File: src/rtl/multicycle_controller.sv
// -----------------------------------------------------------------------------
// multicycle_controller
//
// FSM control unit for the multi-cycle RV32I core. Each instruction walks
// FETCH -> DECODE -> EXEC -> [MEM] -> WB over one shared memory port using a
// mem_req/mem_ready handshake. Illegal encodings and memory timeouts divert
// to TRAP, which redirects the PC to the trap vector.
//
// Ports
//   clk, rst_n       clock (rising edge), asynchronous active-low reset
//   inst             memory read data, loaded into IR on a fetch handshake
//   mem_ready        memory completes the current request this cycle
//   BrEq, BrLt       branch comparator results
//   mem_req          memory request
//   MemRW            1 = read, 0 = write
//   IorD             address select: 0 = PC, 1 = ALU result
//   IRWrite, PCWrite IR / PC load strobes
//   PCSel            0 = PC+4, 1 = ALU, 2 = trap vector
//   RegWEn, BrUn,
//   ASel, BSel       datapath controls, single-cycle core encodings
//   WBSel            0 = mem, 1 = ALU, 2 = PC+4, 3 = imm
//   ImmSel           0 = S, 1 = I, 2 = B, 3 = J, 4 = U
//   ALUSel           ADD 0 .. AND 9
//   trap             one-cycle trap pulse
//   trap_cause       0 = illegal instruction, 1 = memory timeout (held)
//   ir               instruction register
//   instret          retired-instruction counter (wraps)
// -----------------------------------------------------------------------------
module multicycle_controller #(
    parameter int nbit        = 32,
    parameter int MEM_TIMEOUT = 16,
    parameter int CNT_W       = 32
) (
    input  logic             clk,
    input  logic             rst_n,
    input  logic [nbit-1:0]  inst,
    input  logic             mem_ready,
    input  logic             BrEq,
    input  logic             BrLt,
    output logic             mem_req,
    output logic             MemRW,
    output logic             IorD,
    output logic             IRWrite,
    output logic             PCWrite,
    output logic [1:0]       PCSel,
    output logic             RegWEn,
    output logic             BrUn,
    output logic             ASel,
    output logic             BSel,
    output logic [1:0]       WBSel,
    output logic [2:0]       ImmSel,
    output logic [3:0]       ALUSel,
    output logic             trap,
    output logic [1:0]       trap_cause,
    output logic [nbit-1:0]  ir,
    output logic [CNT_W-1:0] instret
);

    localparam logic [6:0] OPC_LUI    = 7'b0110111;
    localparam logic [6:0] OPC_AUIPC  = 7'b0010111;
    localparam logic [6:0] OPC_JAL    = 7'b1101111;
    localparam logic [6:0] OPC_JALR   = 7'b1100111;
    localparam logic [6:0] OPC_BRANCH = 7'b1100011;
    localparam logic [6:0] OPC_LOAD   = 7'b0000011;
    localparam logic [6:0] OPC_STORE  = 7'b0100011;
    localparam logic [6:0] OPC_OPIMM  = 7'b0010011;
    localparam logic [6:0] OPC_OP     = 7'b0110011;

    localparam logic [2:0] IMM_S = 3'd0, IMM_I = 3'd1, IMM_B = 3'd2,
                           IMM_J = 3'd3, IMM_U = 3'd4;
    localparam logic [1:0] WB_MEM = 2'd0, WB_ALU = 2'd1, WB_PC4 = 2'd2, WB_IMM = 2'd3;
    localparam logic [1:0] PC_PLUS4 = 2'd0, PC_ALU = 2'd1, PC_TRAP = 2'd2;
    localparam logic [1:0] CAUSE_ILLEGAL = 2'd0, CAUSE_TIMEOUT = 2'd1;

    typedef enum logic [2:0] {
        S_FETCH, S_DECODE, S_EXEC, S_MEM, S_WB, S_TRAP
    } state_t;

    typedef enum logic [3:0] {
        ALU_ADD = 4'd0, ALU_SUB = 4'd1, ALU_SLL = 4'd2, ALU_SLT = 4'd3,
        ALU_SLTU = 4'd4, ALU_XOR = 4'd5, ALU_SRL = 4'd6, ALU_SRA = 4'd7,
        ALU_OR = 4'd8, ALU_AND = 4'd9
    } alu_t;

    // The wait counter only needs to reach MEM_TIMEOUT-1; the wait cycle that
    // would bring it to MEM_TIMEOUT is the one that traps.
    localparam int              TMO_W    = (MEM_TIMEOUT > 1) ? $clog2(MEM_TIMEOUT) : 1;
    localparam bit              TMO_EN   = (MEM_TIMEOUT > 0);
    localparam logic [TMO_W-1:0] TMO_LAST = TMO_W'((MEM_TIMEOUT > 0) ? MEM_TIMEOUT - 1 : 0);

    state_t           state_q;
    logic [nbit-1:0]  ir_q;
    logic [CNT_W-1:0] instret_q;
    logic [1:0]       trap_cause_q;
    logic [TMO_W-1:0] tmo_q;

    logic [6:0] opcode;
    logic [2:0] funct3;
    logic [6:0] funct7;

    assign opcode = ir_q[6:0];
    assign funct3 = ir_q[14:12];
    assign funct7 = ir_q[31:25];

    // -------------------------------------------------------------------------
    // Instruction decode from IR (stable from DECODE until the next fetch)
    // -------------------------------------------------------------------------
    function automatic alu_t alu_from_funct3(input logic [2:0] f3, input logic alt);
        case (f3)
            3'b000:  return alt ? ALU_SUB : ALU_ADD;
            3'b001:  return ALU_SLL;
            3'b010:  return ALU_SLT;
            3'b011:  return ALU_SLTU;
            3'b100:  return ALU_XOR;
            3'b101:  return alt ? ALU_SRA : ALU_SRL;
            3'b110:  return ALU_OR;
            default: return ALU_AND;
        endcase
    endfunction

    logic       dec_legal, dec_mem, dec_store, dec_branch, dec_jump;
    logic       dec_brun, dec_asel, dec_bsel;
    logic [1:0] dec_wbsel;
    logic [2:0] dec_immsel;
    alu_t       dec_alu;
    logic       br_taken;

    // NOTE: every combinational output gets a default before the case so no
    // path leaves it unassigned, which would otherwise infer a latch.
    always_comb begin
        dec_legal  = 1'b0;
        dec_mem    = 1'b0;
        dec_store  = 1'b0;
        dec_branch = 1'b0;
        dec_jump   = 1'b0;
        dec_brun   = 1'b0;
        dec_asel   = 1'b0;
        dec_bsel   = 1'b0;
        dec_wbsel  = WB_ALU;
        dec_immsel = IMM_S;
        dec_alu    = ALU_ADD;
        case (opcode)
            OPC_LUI: begin
                dec_legal  = 1'b1;
                dec_immsel = IMM_U;
                dec_bsel   = 1'b1;
                dec_wbsel  = WB_IMM;
            end
            OPC_AUIPC: begin
                dec_legal  = 1'b1;
                dec_immsel = IMM_U;
                dec_asel   = 1'b1;
                dec_bsel   = 1'b1;
            end
            OPC_JAL: begin
                dec_legal  = 1'b1;
                dec_jump   = 1'b1;
                dec_immsel = IMM_J;
                dec_asel   = 1'b1;
                dec_bsel   = 1'b1;
                dec_wbsel  = WB_PC4;
            end
            OPC_JALR: begin
                dec_legal  = (funct3 == 3'b000);
                dec_jump   = 1'b1;
                dec_immsel = IMM_I;
                dec_bsel   = 1'b1;
                dec_wbsel  = WB_PC4;
            end
            OPC_BRANCH: begin
                dec_legal  = (funct3 != 3'b010) && (funct3 != 3'b011);
                dec_branch = 1'b1;
                dec_brun   = funct3[2] & funct3[1];  // BLTU / BGEU
                dec_immsel = IMM_B;
                dec_asel   = 1'b1;
                dec_bsel   = 1'b1;
            end
            OPC_LOAD: begin
                dec_legal  = !((funct3 == 3'b011) || (funct3 == 3'b110) || (funct3 == 3'b111));
                dec_mem    = 1'b1;
                dec_immsel = IMM_I;
                dec_bsel   = 1'b1;
                dec_wbsel  = WB_MEM;
            end
            OPC_STORE: begin
                dec_legal  = (funct3 <= 3'b010);
                dec_mem    = 1'b1;
                dec_store  = 1'b1;
                dec_immsel = IMM_S;
                dec_bsel   = 1'b1;
            end
            OPC_OPIMM: begin
                case (funct3)
                    3'b001:  dec_legal = (funct7 == 7'h00);
                    3'b101:  dec_legal = (funct7 == 7'h00) || (funct7 == 7'h20);
                    default: dec_legal = 1'b1;
                endcase
                dec_immsel = IMM_I;
                dec_bsel   = 1'b1;
                // Bit 30 selects SRAI only; for ADDI it is part of the immediate.
                dec_alu    = alu_from_funct3(funct3, (funct3 == 3'b101) & funct7[5]);
            end
            OPC_OP: begin
                dec_legal = (funct7 == 7'h00) ||
                            ((funct7 == 7'h20) && ((funct3 == 3'b000) || (funct3 == 3'b101)));
                dec_alu   = alu_from_funct3(funct3, funct7[5]);
            end
            default: ;
        endcase
    end

    // funct3[2] picks the less-than comparator, funct3[0] inverts the sense.
    assign br_taken = funct3[0] ^ (funct3[2] ? BrLt : BrEq);

    // -------------------------------------------------------------------------
    // State, IR, retire counter, trap cause and memory wait counter
    // -------------------------------------------------------------------------
    logic tmo_hit;
    assign tmo_hit = TMO_EN && (tmo_q == TMO_LAST);

    // NOTE: sequential state uses non-blocking assignments so every register
    // samples pre-edge values regardless of statement order.
    always_ff @(posedge clk or negedge rst_n) begin
        if (!rst_n) begin
            state_q      <= S_FETCH;
            ir_q         <= nbit'(32'h0000_0013);
            instret_q    <= '0;
            trap_cause_q <= CAUSE_ILLEGAL;
            tmo_q        <= '0;
        end else begin
            case (state_q)
                S_FETCH, S_MEM: begin
                    if (mem_ready) begin
                        tmo_q <= '0;
                        if (state_q == S_FETCH) begin
                            ir_q    <= inst;
                            state_q <= S_DECODE;
                        end else begin
                            state_q <= S_WB;
                        end
                    end else if (tmo_hit) begin
                        tmo_q        <= '0;
                        trap_cause_q <= CAUSE_TIMEOUT;
                        state_q      <= S_TRAP;
                    end else if (TMO_EN) begin
                        tmo_q <= tmo_q + 1'b1;
                    end
                end
                S_DECODE: begin
                    if (dec_legal) begin
                        state_q <= S_EXEC;
                    end else begin
                        trap_cause_q <= CAUSE_ILLEGAL;
                        state_q      <= S_TRAP;
                    end
                end
                S_EXEC:  state_q <= dec_mem ? S_MEM : S_WB;
                S_WB: begin
                    instret_q <= instret_q + 1'b1;
                    state_q   <= S_FETCH;
                end
                S_TRAP:  state_q <= S_FETCH;
                default: state_q <= S_FETCH;
            endcase
        end
    end

    // -------------------------------------------------------------------------
    // Outputs: decoded from state and IR. Gating with rst_n makes the strobes
    // drop the moment reset asserts rather than at the next edge.
    // -------------------------------------------------------------------------
    always_comb begin
        mem_req = 1'b0;
        MemRW   = 1'b1;
        IorD    = 1'b0;
        IRWrite = 1'b0;
        PCWrite = 1'b0;
        PCSel   = PC_PLUS4;
        RegWEn  = 1'b0;
        BrUn    = 1'b0;
        ASel    = 1'b0;
        BSel    = 1'b0;
        WBSel   = WB_MEM;
        ImmSel  = IMM_S;
        ALUSel  = ALU_ADD;
        trap    = 1'b0;
        if (rst_n) begin
            if (state_q inside {S_EXEC, S_MEM, S_WB}) begin
                BrUn   = dec_brun;
                ASel   = dec_asel;
                BSel   = dec_bsel;
                WBSel  = dec_wbsel;
                ImmSel = dec_immsel;
                ALUSel = dec_alu;
            end
            case (state_q)
                S_FETCH: begin
                    mem_req = 1'b1;
                    IRWrite = mem_ready;
                end
                S_MEM: begin
                    mem_req = 1'b1;
                    IorD    = 1'b1;
                    MemRW   = !dec_store;
                end
                S_WB: begin
                    PCWrite = 1'b1;
                    RegWEn  = !(dec_branch || dec_store);
                    PCSel   = (dec_jump || (dec_branch && br_taken)) ? PC_ALU : PC_PLUS4;
                end
                S_TRAP: begin
                    trap    = 1'b1;
                    PCWrite = 1'b1;
                    PCSel   = PC_TRAP;
                end
                default: ;
            endcase
        end
    end

    assign ir         = ir_q;
    assign instret    = instret_q;
    assign trap_cause = trap_cause_q;

endmodule
File: config.mk
export PLATFORM = asap7
export DESIGN_NAME = multicycle_controller
export DESIGN_NICKNAME = d
export VERILOG_FILES = /design/src/rtl/multicycle_controller.sv
export SDC_FILE = /design/constraint.sdc
export NUM_CORES = 1
export LEC_CHECK = 0
export ABC_AREA = 1
export BUFFER_PORTS_ARGS = -buffer_cell BUFx2_ASAP7_75t_R
export CAP_MARGIN = 20
export CORE_ASPECT_RATIO = 0.75
export CORE_UTILIZATION = 59
export CORNER = TC
export CTS_BUF_LIST = BUFx4_ASAP7_75t_R
export DETAILED_ROUTE_END_ITERATION = 8
export PLACE_DENSITY = 0.95
export RECOVER_POWER = 50
export REMOVE_ABC_BUFFERS = 1
export SETUP_SLACK_MARGIN = 20.0
export SLEW_MARGIN = 20
export SYNTH_ARGS = -nofsm -noshare
export SYNTH_HDL_FRONTEND = slang
export SYNTH_SLANG_ARGS = --single-unit
export TNS_END_PERCENT = 10
File: constraint.sdc
# times in ps, capacitances in fF
create_clock -name clk -period 400 [get_ports clk]
set_input_delay 80 -clock clk [delete_from_list [all_inputs] [get_ports clk]]
set_output_delay 80 -clock clk [all_outputs]
set_load 5 [all_outputs]
Yosys cells after proc, flatten, opt, wreduce, memory -nomap -nowiden
Cells that the tools add are included.
{ "classes": {"bitwise_logic": 3, "n_reduce_logical": 29, "add_sub_neg": 2, "muxes": 60, "eq_ne": 29, "magnitude_cmp": 1} }
{ "op_table": {"columns": ["operator", "n"], "rows": [
  ["4-bit one-hot mux with 7 select lines", 2],
  ["1-bit two-way mux", 33],
  ["32-bit by 1-bit adder with 32-bit output (second input constant)", 1],
  ["7-bit by 6-bit == test with 1-bit output (second input constant)", 4],
  ["7-bit == test (second input constant)", 3],
  ["3-bit two-way mux", 7],
  ["3-bit == test (second input constant)", 6],
  ["4-bit two-way mux", 4],
  ["7-bit by 5-bit == test with 1-bit output (second input constant)", 2],
  ["3-bit by 2-bit == test with 1-bit output (second input constant)", 4],
  ["2-bit two-way mux", 6],
  ["3-bit one-hot mux with 4 select lines", 1],
  ["2-bit OR reduction", 5],
  ["3-bit one-hot mux with 3 select lines", 1],
  ["3-bit OR reduction", 3],
  ["2-bit one-hot mux with 2 select lines", 2],
  ["4-bit one-hot mux with 2 select lines", 1],
  ["8-bit OR reduction", 1],
  ["7-bit by 2-bit == test with 1-bit output (second input constant)", 1],
  ["7-bit logical NOT", 1],
  ["1-bit logical OR", 7],
  ["1-bit one-hot mux with 7 select lines", 1],
  ["3-bit by 1-bit == test with 1-bit output (second input constant)", 2],
  ["3-bit logical NOT", 2],
  ["other kinds (17)", 24]
]} }
{ "totals": {"register_bits": 73, "in_bits": 37, "output_inout_bits": 87, "elab_cells": 129} }

Logic depth before layout (Yosys ltp)
Gate-level depths: netlist (run 1).
{ "logic_depth": {"word_depth": 7, "ltp_mapped": 10, "depth_no_buf": 9} }

Worst setup path after synthesis (run 1)
Ideal clock, no wire load.
{ "synth_timing": {"path_kind": "register to output", "from": "register state_q[1]", "to": "output BSel", "path_stages_with_launch": 8, "t_required_ps": 320.0, "n_path_buf": 2, "path_slack_ps": 56.5, "arrival_ps": 263.5, "path_cell_list": "DFFASRHQNx1 AND3x4 BUFx6f OA21x2 BUFx3 INVx1 AOI21x1 OR3x1"} }
{ "synth_between": {"elab_chain_len": 4, "elab_cells_between_ends": 6, "classes_between": "3 x eq/ne; 2 x mux; 1 x reduce/logical"} }
{ "synth_lines": {"columns": ["item", "line", "source"], "rows": [
  ["start, declared", "91", "state_t state_q;"],
  ["start signal, assigned", "257", "S_EXEC: state_q <= dec_mem ? S_MEM : S_WB;"],
  ["3-bit by 2-bit == test with 1-bit output or 3-bit == test (tied branches)", "288", "if (state_q inside {S_EXEC, S_MEM, S_WB}) begin"],
  ["3-bit nonzero test (*)", "288", null],
  ["1-bit two-way mux (*)", "288", null],
  ["1-bit two-way mux (*)", "287", "if (rst_n) begin"],
  ["end, declared", "49", "output logic BSel,"]
]} }
Mark *: on every way between the ends. The rest lies on a longest branch, timed or not.

Final worst setup path (run 1)
{ "layout_timing": {"from": "register ir_q[3] (netlist: ir[3])", "to": "output BSel"} }
{ "layout_between": {"elab_chain_len": 5, "elab_cells_between_ends": 12, "classes_between": "8 x eq/ne; 3 x mux; 1 x reduce/logical"} }
{ "layout_lines": {"columns": ["item", "line", "source"], "rows": [
  ["start, declared", "92", "logic [nbit-1:0] ir_q;"],
  ["start signal, assigned", "226", "ir_q <= nbit'(32'h0000_0013);"],
  ["start signal, assigned", "236", "ir_q <= inst;"],
  ["7-bit by 5-bit == test with 1-bit output, or another cell as far along", "142", "case (opcode)"],
  ["8-bit OR reduction (no line) (*)", null, null],
  ["1-bit two-way mux (*)", "142", null],
  ["1-bit two-way mux (*)", "288", null],
  ["1-bit two-way mux (*)", "287", null]
]} }
Marked as above.

==> impl_metrics.xml, run 1 <==
<?xml version="1.0" encoding="UTF-8"?>
<metrics>
  <group name="layout">
    <metric name="area_growth" unit="%">23.0</metric>
    <metric name="layout.nets" unit="">759</metric>
    <metric name="layout-drive-gt1-share" unit="%">33.7</metric>
    <metric name="postLayoutCellArea" unit="um2">83.9</metric>
    <metric name="n_antenna_cell" unit="">0</metric>
    <metric name="number_of_fillers_in_the_final_layout" unit="">590</metric>
  </group>
  <group name="pwr">
    <metric name="seqPwrFrac" unit="%">29.9</metric>
    <metric name="max-vdd-ir-drop" unit="uV">3500</metric>
    <metric name="power_frac_clock" unit="%">12.2</metric>
    <metric name="swShare" unit="%">48.9</metric>
    <metric name="intPower" unit="uW">536</metric>
    <metric name="power.combinational.fraction" unit="%">57.9</metric>
    <metric name="p_per_area" unit="nW/um2">12500</metric>
    <metric name="net_switching_power_figure" unit="uW">513</metric>
    <metric name="leakage" unit="uW">0.0620</metric>
  </group>
  <group name="drt">
    <metric name="drt_drc_violations_left" unit="">0</metric>
    <metric name="initial_drt_pass_iterations" unit="">3</metric>
    <metric name="via_count" unit="">5253</metric>
    <metric name="post_drt_via_cell_ratio" unit="">6.61</metric>
    <metric name="first_iter_violations" unit="">114</metric>
    <metric name="wire_per_inst" unit="um">1.82</metric>
    <metric name="route.antenna.remaining_nets" unit="">0</metric>
    <metric name="wirelength" unit="um">1440</metric>
  </group>
  <group name="job">
    <metric name="max_cap_violations" unit="">0</metric>
  </group>
  <group name="placed_design">
    <metric name="place_area" unit="um2">81.0</metric>
    <metric name="dp_hpwl" unit="um">1120</metric>
    <metric name="numPortBuffers" unit="">122</metric>
    <metric name="place_congestion" unit="">0.568</metric>
  </group>
  <group name="worst_setup_path">
    <metric name="critPathKind" unit="">reg -&gt; out</metric>
    <metric name="reg2reg_from" unit="">state_q[0]</metric>
    <metric name="critPathMaxFanout" unit="">5</metric>
    <metric name="worstSetupStartpoint" unit="">ir[3]</metric>
    <metric name="worst_setup_path_start_kind" unit="">flip-flop</metric>
    <metric name="crit_path_end_kind" unit="">output port</metric>
    <metric name="required_time_of_the_critical_path" unit="ps">320</metric>
    <metric name="cp.arrival" unit="ps">320</metric>
  </group>
  <group name="sta">
    <metric name="final.hold.worst_slack" unit="ps">16.8</metric>
    <metric name="setup_viol_count_final" unit="">0</metric>
    <metric name="max_freq" unit="MHz">2500</metric>
    <metric name="layout_worst_path_cycle_share" unit="%">100</metric>
    <metric name="timing.final.max_slew_violations" unit="">0</metric>
    <metric name="timing.clock.skew" unit="ps">4.39</metric>
    <metric name="worst_pin_slew" unit="ps">179</metric>
    <metric name="worst_slew_margin_rel" unit="%">44.0</metric>
    <metric name="setup_repair_after_global_routing_missed_its_margin" unit="">true</metric>
    <metric name="final_hold_viol_count" unit="">0</metric>
    <metric name="final.min_clock_period" unit="ps">400</metric>
  </group>
  <group name="floorplan">
    <metric name="dieHeight" unit="um">11.3</metric>
    <metric name="io-pin-count" unit="">124</metric>
    <metric name="core.rowCount" unit="">34</metric>
    <metric name="initial_core_util" unit="%">60.1</metric>
    <metric name="floorplan.core_area" unit="um2">114</metric>
    <metric name="horizontal_die_dimension" unit="um">14.4</metric>
    <metric name="die_area" unit="um2">163</metric>
  </group>
  <group name="grt">
    <metric name="first_global_vias" unit="">4858</metric>
    <metric name="grt-ovfl-total" unit="">0</metric>
    <metric name="grt_util_all_layers" unit="%">10.8</metric>
    <metric name="wire_length_of_the_first_global_routing_pass" unit="um">2280</metric>
    <metric name="pin_count_of_the_biggest_net_entering_global_routing" unit="">43</metric>
  </group>
  <group name="cts">
    <metric name="htree_num_levels" unit="">3</metric>
    <metric name="cts_tree" unit="">built</metric>
    <metric name="cts_hold_repair.buffers" unit="">0</metric>
    <metric name="numCtsBuffers" unit="">9</metric>
    <metric name="cts_root_buffer" unit="">BUFx4_ASAP7_75t_R</metric>
    <metric name="clock_tree.buffer_depth" unit="">2</metric>
    <metric name="cts.reportedPaths.clkPinSlew" unit="ps">24</metric>
    <metric name="worstSkewPairLatency" unit="ps">62</metric>
    <metric name="clock-sinks" unit="">72</metric>
  </group>
  <group name="yosys">
    <metric name="synth.ff_latch_count" unit="">72</metric>
    <metric name="avgSynthCellArea" unit="um2">0.132</metric>
    <metric name="synth_cell_type_count" unit="">34</metric>
    <metric name="synthCells" unit="">517</metric>
    <metric name="synth_seq_area_share" unit="%">40.0</metric>
    <metric name="ys_warn_count" unit="">1</metric>
    <metric name="synth.cell_area" unit="um2">68.2</metric>
  </group>
  <group name="min_path">
    <metric name="min_path_type" unit="">in -&gt; async</metric>
  </group>
  <group name="status">
    <metric name="status" unit="">finished, final reports clean</metric>
  </group>
</metrics>
-- metrics by stage --
| stage | setup slack [ps] | setup TNS (ps) | std cells | util (%) | power, uW |
|---|---|---|---|---|---|
| after global routing | -10.8 | -37.9 | 795 | 73.9 | 1080 |
| after global placement | 45.4 | 0 | 763 | 71.3 | 887 |
| after floorplan | -43.9 | -43.9 | 567 | - | 767 |
| after CTS | 0.666 | 0 | 792 | 73.7 | 1050 |
| final | 0.0350 | 0 | 795 | 73.9 | 1050 |
| after detailed placement | 41.0 | 0 | 763 | 71.3 | 897 |
-- sequential cells by signal (all words and copies together) (netlist names) --
name / flops
instret: 32
ir: 32
tmo_q: 4
state_q: 3
trap_cause: 1
-- cells in the mapped netlist, drive strengths merged --
| cell type | count | area, um2 |
|---|---|---|
| TIELO | 1 | 0.0437 |
| OA21 | 11 | 1.12 |
| AOI22 | 1 | 0.146 |
| OA211 | 2 | 0.233 |
| AO32 | 1 | 0.117 |
| AND2 | 23 | 2.01 |
| AND3 | 54 | 4.86 |
| AND4 | 3 | 0.306 |
| OR2 | 1 | 0.0875 |
| INV | 94 | 4.39 |
| AOI21 | 13 | 1.52 |
| DFFASRHQN | 72 | 27.3 |
| XOR2 | 23 | 3.70 |
| NOR2 | 61 | 5.69 |
| NAND2 | 49 | 4.69 |
| AO21 | 43 | 3.76 |
| TIEHI | 1 | 0.0437 |
| NAND3 | 17 | 2.99 |
| NOR3 | 11 | 1.76 |
| OAI21 | 10 | 1.17 |
| BUF | 21 | 1.79 |
| AO22 | 1 | 0.131 |
| OR3 | 4 | 0.350 |
-- worst paths after layout --
kind | endpoint | slack [ps] | depth (start not counted)
worst max-delay path | BSel | 0.03 | 9
worst min-delay path | ir[12] | 17 | 1
worst max register to register | instret[13] | 63 | 6
worst min register to register | instret[14] | 63 | 1
max in group asynchronous | ir[4] | 257 | 2
min in group clk | ir[20] | 47 | 3
-- layout by cell type (no fill, tap or decap), types with 3 or more instances in the layout --
cell                     count
NOR3x1_ASAP7_75t_R          11
INVx1_ASAP7_75t_R           83
BUFx4_ASAP7_75t_R           10
INVx4_ASAP7_75t_R            4
DFFASRHQNx1_ASAP7_75t_R     72
BUFx3_ASAP7_75t_R           22
OA21x2_ASAP7_75t_R          11
NOR2x1_ASAP7_75t_R          56
NAND2x2_ASAP7_75t_R          6
AND2x2_ASAP7_75t_R          23
OAI21x1_ASAP7_75t_R         10
BUFx6f_ASAP7_75t_R           3
OR3x1_ASAP7_75t_R            4
AO21x1_ASAP7_75t_R          42
BUFx2_ASAP7_75t_R          118
TIEHIx1_ASAP7_75t_R         72
XOR2x2_ASAP7_75t_R          22
NAND3x1_ASAP7_75t_R         15
INVx2_ASAP7_75t_R           10
NOR2x2_ASAP7_75t_R           5
NAND2x1_ASAP7_75t_R         43
AOI21x1_ASAP7_75t_R         13
AND4x1_ASAP7_75t_R           3
AND3x1_ASAP7_75t_R          53
-- area by class of cell --
class	count	area [um2]	area share [%]
timing repair buffer	144	11.1	13.2
clock buffer	10	1.02	1.22
tap	68	1.98	2.36
tie	73	3.19	3.81
multi-input combinational	328	34.5	41.1
inverter	94	4.36	5.20
sequential	72	27.3	32.5
clock inverter	6	0.452	0.539
-- repair_timing --
item,in CTS,in global routing
resized for setup,1,10
pin swaps,3,5
setup endpoints to repair,9,13
setup buffers,13,3
-- critical path, cell delays in order (launching register included) --
cell and delay, ps:
DFFASRHQNx1_ASAP7_75t_R 75, BUFx3_ASAP7_75t_R 27, NOR2x1_ASAP7_75t_R 10, NAND2x1_ASAP7_75t_R 13, NOR2x1_ASAP7_75t_R 17, AO21x2_ASAP7_75t_R 33, NOR2x1_ASAP7_75t_R 16, AOI21x1_ASAP7_75t_R 13
OR3x1_ASAP7_75t_R 29, BUFx3_ASAP7_75t_R 24
-- cells by family (layout without fill, tap and decap cells) --
kind of cell / count (synthesis) / count (layout) / share of synthesized area, %
other: 2 / 73 / 0.128
XOR/XNOR: 23 / 23 / 5.43
AND/OR/NAND/NOR: 223 / 223 / 33.3
AO/OA/AOI/OAI: 82 / 82 / 12.0
buffers and inverters: 115 / 254 / 9.06
flip-flops: 72 / 72 / 40.0
-- layer usage --
layer  part of all wire, %  vias up  global-route usage (%)  wire [um]
M1                       -     1951                       -          -
M6                       0        0                       0          0
M5                     5.5        0                    3.74         79
M4                      12       92                    3.81        174
M7                       0        -                       0          0
M3                      49      398                    21.7        701
M2                      34     2812                    23.8        489
-- power by group through the flow --
stage	sequential (uW)	combinational (uW)	clock, uW
floorplan	328	440	0
global placement	327	560	0
detailed placement	330	567	0
CTS	313	605	129
global route	318	629	135
finish	314	607	128
Note: power is estimated with default switching activity, not from simulation.
==> inputs of run 2 (changes only) <==
--- a/config.mk
+++ b/config.mk
@@ -6,14 +6,14 @@
 export NUM_CORES = 1
 export LEC_CHECK = 0
 export ABC_AREA = 1
-export BUFFER_PORTS_ARGS = -buffer_cell BUFx2_ASAP7_75t_R
 export CAP_MARGIN = 20
 export CORE_ASPECT_RATIO = 0.75
 export CORE_UTILIZATION = 59
 export CORNER = TC
 export CTS_BUF_LIST = BUFx4_ASAP7_75t_R
 export DETAILED_ROUTE_END_ITERATION = 8
-export PLACE_DENSITY = 0.95
+export DONT_BUFFER_PORTS = 1
+export PLACE_DENSITY = 0.85
 export RECOVER_POWER = 50
 export REMOVE_ABC_BUFFERS = 1
 export SETUP_SLACK_MARGIN = 20.0
==> constraint.sdc (replaced) <==
# times in ps, capacitances in fF
create_clock -name clk -period 385 [get_ports clk]
set_input_delay 77 -clock clk [delete_from_list [all_inputs] [get_ports clk]]
set_output_delay 77 -clock clk [all_outputs]
set_load 5 [all_outputs]
==> run 2 against run 1 <==
  * The run now ends with setup timing unresolved
  * Non-clock buffer count decreased by 118
  * Largest cell class unchanged
  * First-iteration DRC count decreased by 36%
  * Register-to-register slack got worse by 5 ps
  * Highest routed layer unchanged
  * Sequential share of layout area increased by 3.4 points
  * Critical endpoint unchanged
==> impl_metrics.xml, run 2 (synthesis gave the netlist of run 1 again) <==
<?xml version="1.0" encoding="UTF-8"?>
<metrics>
  <group name="pwr">
    <metric name="leakage" unit="uW">0.0514</metric>
    <metric name="max-vdd-ir-drop" unit="uV">3650</metric>
    <metric name="p_per_area" unit="nW/um2">13700</metric>
    <metric name="power_frac_clock" unit="%">13.4</metric>
    <metric name="power.combinational.fraction" unit="%">55.4</metric>
    <metric name="net_switching_power_figure" unit="uW">526</metric>
    <metric name="seqPwrFrac" unit="%">31.1</metric>
    <metric name="intPower" unit="uW">515</metric>
    <metric name="swShare" unit="%">50.5</metric>
  </group>
  <group name="sta">
    <metric name="timing.clock.skew" unit="ps">4.55</metric>
    <metric name="worst_pin_slew" unit="ps">313</metric>
    <metric name="final.min_clock_period" unit="ps">391</metric>
    <metric name="final_hold_viol_count" unit="">0</metric>
    <metric name="worst_slew_margin_rel" unit="%">2.19</metric>
    <metric name="setup_viol_count_final" unit="">4</metric>
    <metric name="timing.final.max_slew_violations" unit="">0</metric>
    <metric name="setup_repair_after_global_routing_missed_its_margin" unit="">true</metric>
    <metric name="final.hold.worst_slack" unit="ps">25.7</metric>
    <metric name="fin_tns_setup" unit="ps">-15.5</metric>
    <metric name="final.setup.worst_slack" unit="ps">-5.99</metric>
    <metric name="layout_worst_path_cycle_share" unit="%">102</metric>
    <metric name="max_freq" unit="MHz">2560</metric>
  </group>
  <group name="worst_setup_path">
    <metric name="critPathKind" unit="">reg -&gt; out</metric>
    <metric name="timing.reg2reg.setup_slack" unit="ps">58</metric>
    <metric name="cp.arrival" unit="ps">314</metric>
    <metric name="worst_setup_path_start_kind" unit="">flip-flop</metric>
    <metric name="timing.rr.end" unit="">instret[24]</metric>
    <metric name="required_time_of_the_critical_path" unit="ps">308</metric>
    <metric name="crit_path_end_kind" unit="">output port</metric>
    <metric name="timing.reg2reg.worst_path_depth" unit="">8</metric>
    <metric name="critPathMaxFanout" unit="">4</metric>
    <metric name="reg2reg_from" unit="">state_q[2]</metric>
  </group>
  <group name="floorplan">
    <metric name="floorplan.core_area" unit="um2">114</metric>
    <metric name="core.rowCount" unit="">34</metric>
    <metric name="die_area" unit="um2">163</metric>
    <metric name="initial_core_util" unit="%">60.1</metric>
    <metric name="io-pin-count" unit="">124</metric>
    <metric name="horizontal_die_dimension" unit="um">14.4</metric>
    <metric name="dieHeight" unit="um">11.3</metric>
  </group>
  <group name="placed_design">
    <metric name="numPortBuffers" unit="">0</metric>
    <metric name="place_congestion" unit="">0.568</metric>
    <metric name="dp_hpwl" unit="um">1020</metric>
  </group>
  <group name="min_path">
    <metric name="hold_path_depth" unit="">2</metric>
    <metric name="critical_hold_path_startpoint" unit="">inst[5]</metric>
    <metric name="min_path_type" unit="">in -&gt; reg</metric>
    <metric name="endpoint_worst_hold" unit="">ir[5]</metric>
  </group>
  <group name="grt">
    <metric name="grt-ovfl-total" unit="">0</metric>
    <metric name="globalRoutem3Util" unit="%">19.3</metric>
    <metric name="grt_util_all_layers" unit="%">10.1</metric>
    <metric name="grt_use_m4" unit="%">4.24</metric>
    <metric name="pin_count_of_the_biggest_net_entering_global_routing" unit="">73</metric>
    <metric name="first_global_vias" unit="">4239</metric>
    <metric name="m2_track_usage_gr" unit="%">23.2</metric>
    <metric name="grt_busiest_layer" unit="">M2</metric>
    <metric name="wire_length_of_the_first_global_routing_pass" unit="um">2100</metric>
  </group>
  <group name="layout">
    <metric name="final_cell_mix" unit="">INVx1_ASAP7_75t_R, DFFASRHQNx1_ASAP7_75t_R, TIEHIx1_ASAP7_75t_R</metric>
    <metric name="layout.nets" unit="">641</metric>
    <metric name="leading_cell_type_in_the_layout_fill_and_taps_excluded" unit="">INVx1_ASAP7_75t_R</metric>
    <metric name="multi_input_gate_area" unit="um2">35.2</metric>
    <metric name="area_growth" unit="%">11.4</metric>
    <metric name="n_antenna_cell" unit="">0</metric>
    <metric name="seq_area" unit="um2">27.3</metric>
    <metric name="number_of_fillers_in_the_final_layout" unit="">571</metric>
    <metric name="layout-drive-gt1-share" unit="%">23.0</metric>
  </group>
  <group name="drt">
    <metric name="post_drt_via_cell_ratio" unit="">6.94</metric>
    <metric name="drt_drc_violations_left" unit="">0</metric>
    <metric name="route.antenna.remaining_nets" unit="">0</metric>
    <metric name="wire_per_inst" unit="um">1.97</metric>
    <metric name="initial_drt_pass_iterations" unit="">4</metric>
    <metric name="wirelength" unit="um">1330</metric>
    <metric name="via_count" unit="">4699</metric>
    <metric name="first_iter_violations" unit="">73</metric>
  </group>
  <group name="job">
    <metric name="max_cap_violations" unit="">0</metric>
  </group>
  <group name="cts">
    <metric name="htree_num_levels" unit="">3</metric>
    <metric name="worstSkewPairLatency" unit="ps">64</metric>
    <metric name="clock_tree.buffer_depth" unit="">2</metric>
    <metric name="cts_root_buffer" unit="">BUFx4_ASAP7_75t_R</metric>
    <metric name="cts_tree" unit="">built</metric>
    <metric name="cts.reportedPaths.clkPinSlew" unit="ps">25</metric>
    <metric name="clock-sinks" unit="">72</metric>
    <metric name="numCtsBuffers" unit="">9</metric>
  </group>
  <group name="status">
    <metric name="failed_checks" unit="">setup timing</metric>
    <metric name="status" unit="">finished, violations left</metric>
  </group>
</metrics>
[run 2: metrics by stage]
stage	area, um2	total power, uW	instances	util [%]	setup slack (ps)
2_1_floorplan	69.5	797	567	-	-55.9
3_3_place_gp	72.1	850	642	63.5	34.6
3_5_place_dp	72.1	858	642	63.5	27.7
4_1_cts	75.9	1040	676	66.9	-7.42
5_1_grt	76.0	1080	677	66.9	-16.8
6_report	76.0	1040	677	66.9	-5.99
[run 2: worst max-delay path, stage by stage, from the launching register on]
cell and delay [ps]:
DFFASRHQNx1_ASAP7_75t_R 72, BUFx3_ASAP7_75t_R 25, NOR2x1_ASAP7_75t_R 12, NAND2x1_ASAP7_75t_R 15
NOR2x1_ASAP7_75t_R 18, AO21x2_ASAP7_75t_R 32, NOR2x1_ASAP7_75t_R 15, AOI21x1_ASAP7_75t_R 14
OR3x2_ASAP7_75t_R 46
[run 2: how the worst max path moves through the flow]
stage,cells past startpoint,start,slack [ps],end
after floorplan,3,state_q[1],-56,IRWrite
after global placement,7,ir[4],35,ALUSel[0]
after detailed placement,6,ir[4],28,BSel
after CTS,7,ir[2],-7,BSel
after global routing,7,ir[2],-17,BSel
final,8,ir[2],-6,BSel
[run 2: area by class of cell]
class | count | share of cell area (%)
tie | 73 | 4.20
multi-input combinational | 328 | 46.3
clock inverter | 6 | 0.710
timing repair buffer | 26 | 3.09
tap | 68 | 2.61
clock buffer | 10 | 1.34
sequential | 72 | 35.9
inverter | 94 | 5.78
[run 2: timing repair]
| item | 4_1_cts | 5_1_grt |
|---|---|---|
| hold endpoints to repair | 72 | 0 |
| pin swaps | 6 | 3 |
| setup buffers | 17 | 1 |
| hold buffers | 1 | 0 |
| setup endpoints to repair | 13 | 12 |
[run 2: power groups by stage]
stage | registers [uW] | clock network (uW) | logic (uW)
after floorplan | 340 | 0 | 457
after global placement | 340 | 0 | 510
after detailed placement | 342 | 0 | 516
after CTS | 323 | 141 | 575
after global routing | 329 | 148 | 599
final | 324 | 140 | 578
[run 2: per-layer routing]
metal | routed length (um) | part of all wire [%]
M2 | 464 | 35
M3 | 600 | 45
M4 | 189 | 14
M5 | 78 | 5.9
M6 | 0 | 0
M7 | 0 | 0
==> inputs of run 3 (changes only) <==
--- a/config.mk
+++ b/config.mk
@@ -13,6 +13,7 @@
 export CTS_BUF_LIST = BUFx4_ASAP7_75t_R
 export DETAILED_ROUTE_END_ITERATION = 8
 export DONT_BUFFER_PORTS = 1
+export GPL_TIMING_DRIVEN = 0
 export PLACE_DENSITY = 0.85
 export RECOVER_POWER = 50
 export REMOVE_ABC_BUFFERS = 1
==> run 3 against run 2 <==
  * The run ends with slew limit, setup timing unresolved
  * Sequential power about the same
  * Final cell count rose by 0.44%
  * Via count decreased by 0.49%
  * Count of clock-buffer cells in the layout fell by 1
  * Global-route usage is 0.092 points lower
  * Highest routed layer unchanged
  * Routed wire length up 1.4%
  * Cell area is 2.0% higher
  * Utilization grew 1.3 points
  * Flip-flop and latch count unchanged
  * Register-to-register slack better by 2 ps
  * Worst setup slack worse by 16 ps
  * Non-clock buffer count increased by 3
==> impl_metrics.xml, run 3 (synthesis gave the netlist of run 1 again) <==
<?xml version="1.0" encoding="UTF-8"?>
<metrics>
  <group name="pwr">
    <metric name="power.combinational.fraction" unit="%">56.5</metric>
    <metric name="intPower" unit="uW">524</metric>
    <metric name="net_switching_power_figure" unit="uW">537</metric>
    <metric name="seqPwrFrac" unit="%">30.8</metric>
    <metric name="power_frac_clock" unit="%">12.8</metric>
    <metric name="overall_power_of_the_completed_layout" unit="uW">1060</metric>
    <metric name="p_per_area" unit="nW/um2">13700</metric>
    <metric name="swShare" unit="%">50.6</metric>
    <metric name="leakage" unit="uW">0.0535</metric>
    <metric name="max-vdd-ir-drop" unit="uV">3900</metric>
  </group>
  <group name="drt">
    <metric name="drt_drc_violations_left" unit="">0</metric>
    <metric name="routed-wl-m3" unit="um">638</metric>
    <metric name="first_iter_violations" unit="">107</metric>
    <metric name="m4RoutedLength" unit="um">165</metric>
    <metric name="wirelength" unit="um">1350</metric>
    <metric name="post_drt_via_cell_ratio" unit="">6.88</metric>
    <metric name="wire_per_inst" unit="um">1.99</metric>
    <metric name="route.antenna.remaining_nets" unit="">0</metric>
    <metric name="initial_drt_pass_iterations" unit="">5</metric>
    <metric name="via_count" unit="">4676</metric>
    <metric name="m2Wirelength" unit="um">473</metric>
  </group>
  <group name="job">
    <metric name="max_cap_violations" unit="">0</metric>
  </group>
  <group name="worst_setup_path">
    <metric name="cp.arrival" unit="ps">330</metric>
    <metric name="critPathTopFamily" unit="">simple AND/OR/NAND/NOR gates</metric>
    <metric name="cp_cell_sequence" unit="">INVx3, NAND2x2, NOR2x1, AO21x2, NOR2x1, AOI21x1, OR3x2</metric>
    <metric name="critical_path.slowest_cell" unit="">DFFASRHQNx1_ASAP7_75t_R</metric>
    <metric name="timing.critical_path.mode_cell" unit="">NOR2x1_ASAP7_75t_R</metric>
    <metric name="critPathMaxFanout" unit="">3</metric>
    <metric name="cp.buffers_inverters" unit="">1</metric>
    <metric name="critPathMaxStageDelay" unit="ps">71</metric>
    <metric name="worst_setup_path_start_kind" unit="">flip-flop</metric>
    <metric name="crit_path_end_kind" unit="">output port</metric>
    <metric name="required_time_of_the_critical_path" unit="ps">308</metric>
    <metric name="critPathKind" unit="">reg -&gt; out</metric>
  </group>
  <group name="placed_design">
    <metric name="numPortBuffers" unit="">0</metric>
    <metric name="pre_cts_slack" unit="ps">-54.8</metric>
    <metric name="place_congestion" unit="">0.563</metric>
    <metric name="dp.cells" unit="">637</metric>
    <metric name="dp_hpwl" unit="um">1000</metric>
  </group>
  <group name="cts">
    <metric name="cts_tree" unit="">built</metric>
    <metric name="htree_num_levels" unit="">3</metric>
    <metric name="cts.reportedPaths.clkPinSlew" unit="ps">25</metric>
    <metric name="numCtsBuffers" unit="">9</metric>
    <metric name="clock-sinks" unit="">72</metric>
    <metric name="clock_tree.buffer_depth" unit="">2</metric>
    <metric name="worstSkewPairLatency" unit="ps">64</metric>
    <metric name="cts_root_buffer" unit="">BUFx4_ASAP7_75t_R</metric>
  </group>
  <group name="sta">
    <metric name="final_hold_viol_count" unit="">0</metric>
    <metric name="fin_tns_setup" unit="ps">-105</metric>
    <metric name="worst_slew_margin_rel" unit="%">-5.32</metric>
    <metric name="layout_worst_path_cycle_share" unit="%">106</metric>
    <metric name="final.setup.worst_slack" unit="ps">-22.4</metric>
    <metric name="setup_repair_after_global_routing_missed_its_margin" unit="">true</metric>
    <metric name="final.min_clock_period" unit="ps">407</metric>
    <metric name="setup_viol_count_final" unit="">8</metric>
    <metric name="worst_pin_slew" unit="ps">337</metric>
    <metric name="timing.final.max_slew_violations" unit="">73</metric>
    <metric name="timing.clock.skew" unit="ps">4.48</metric>
    <metric name="max_freq" unit="MHz">2450</metric>
  </group>
  <group name="grt">
    <metric name="first_global_vias" unit="">4272</metric>
    <metric name="grt-ovfl-total" unit="">0</metric>
    <metric name="pin_count_of_the_biggest_net_entering_global_routing" unit="">73</metric>
    <metric name="grt_util_all_layers" unit="%">10.0</metric>
    <metric name="wire_length_of_the_first_global_routing_pass" unit="um">2080</metric>
  </group>
  <group name="floorplan">
    <metric name="horizontal_die_dimension" unit="um">14.4</metric>
    <metric name="floorplan.core_area" unit="um2">114</metric>
    <metric name="initial_core_util" unit="%">60.1</metric>
    <metric name="core.rowCount" unit="">34</metric>
    <metric name="dieHeight" unit="um">11.3</metric>
    <metric name="io-pin-count" unit="">124</metric>
    <metric name="die_area" unit="um2">163</metric>
  </group>
  <group name="layout">
    <metric name="n_antenna_cell" unit="">0</metric>
    <metric name="fin_cells" unit="">680</metric>
    <metric name="layout-drive-gt1-share" unit="%">24.5</metric>
    <metric name="area_growth" unit="%">13.6</metric>
    <metric name="layout.nets" unit="">644</metric>
    <metric name="final_cell_mix" unit="">INVx1_ASAP7_75t_R, DFFASRHQNx1_ASAP7_75t_R, TIEHIx1_ASAP7_75t_R</metric>
    <metric name="leading_cell_type_in_the_layout_fill_and_taps_excluded" unit="">INVx1_ASAP7_75t_R</metric>
  </group>
  <group name="status">
    <metric name="status" unit="">finished, violations left</metric>
    <metric name="failed_checks" unit="">slew limit, setup timing</metric>
  </group>
  <group name="min_path">
    <metric name="min_path_type" unit="">in -&gt; reg</metric>
  </group>
</metrics>
run 3: through the flow:
step | instance area [um2] | hold WS (ps) | utilization (%)
final | 77.5 | 26.1 | 68.3
after global routing | 77.5 | 21.5 | 68.3
after CTS | 75.9 | 23.9 | 66.9
after detailed placement | 71.8 | 57.4 | 63.2
after global placement | 71.5 | 57.6 | 63.0
after floorplan | 69.5 | 50.3 | -
run 3: per-layer routing:
| metal | GRT usage, % | vias to the layer above | part of all wire [%] |
|---|---|---|---|
| M1 | - | 1718 | - |
| M2 | 22.3 | 2514 | 35 |
| M3 | 19.9 | 356 | 47 |
| M4 | 3.98 | 88 | 12 |
| M5 | 3.00 | 0 | 5.4 |
| M6 | 0 | 0 | 0 |
| M7 | 0 | - | 0 |
run 3: cell type report:
cell class                      count  area (um2)
Clock buffer                        9       0.919
Clock inverter                      7       0.787
Fill cell                         586        36.0
Inverter                           94        4.39
Multi-Input combinational cell    328        36.1
Sequential cell                    72        27.3
Tap cell                           68        1.98
Tie cell                           73        3.19
Timing Repair Buffer               29        2.81
run 3: power by group through the flow:
| stage | clock (uW) | sequential [uW] | combinational (uW) |
|---|---|---|---|
| 2_1_floorplan | 0 | 340 | 457 |
| 3_3_place_gp | 0 | 345 | 494 |
| 3_5_place_dp | 0 | 348 | 506 |
| 4_1_cts | 137 | 328 | 565 |
| 5_1_grt | 144 | 330 | 621 |
| 6_report | 135 | 327 | 599 |
run 3: final timing paths:
| path | start | to | slack, ps | depth (start not counted) |
|---|---|---|---|---|
| max reg2reg | state_q[2] | instret[24] | 61 | 8 |
| max in group asynchronous | rst_n | ir[1] | 172 | 1 |
| min | inst[3] | ir[3] | 26 | 2 |
| max | ir[0] | BSel | -22 | 7 |
| min in group asynchronous | rst_n | instret[19] | 75 | 1 |
| min reg2reg | instret[14] | instret[14] | 63 | 1 |
run 3: repair_timing:
item / CTS / global route
setup endpoints to repair: 39 / 16
hold endpoints to repair: 72 / 0
setup buffers: 12 / 14
pin swaps: 5 / 8
hold buffers: 1 / 0
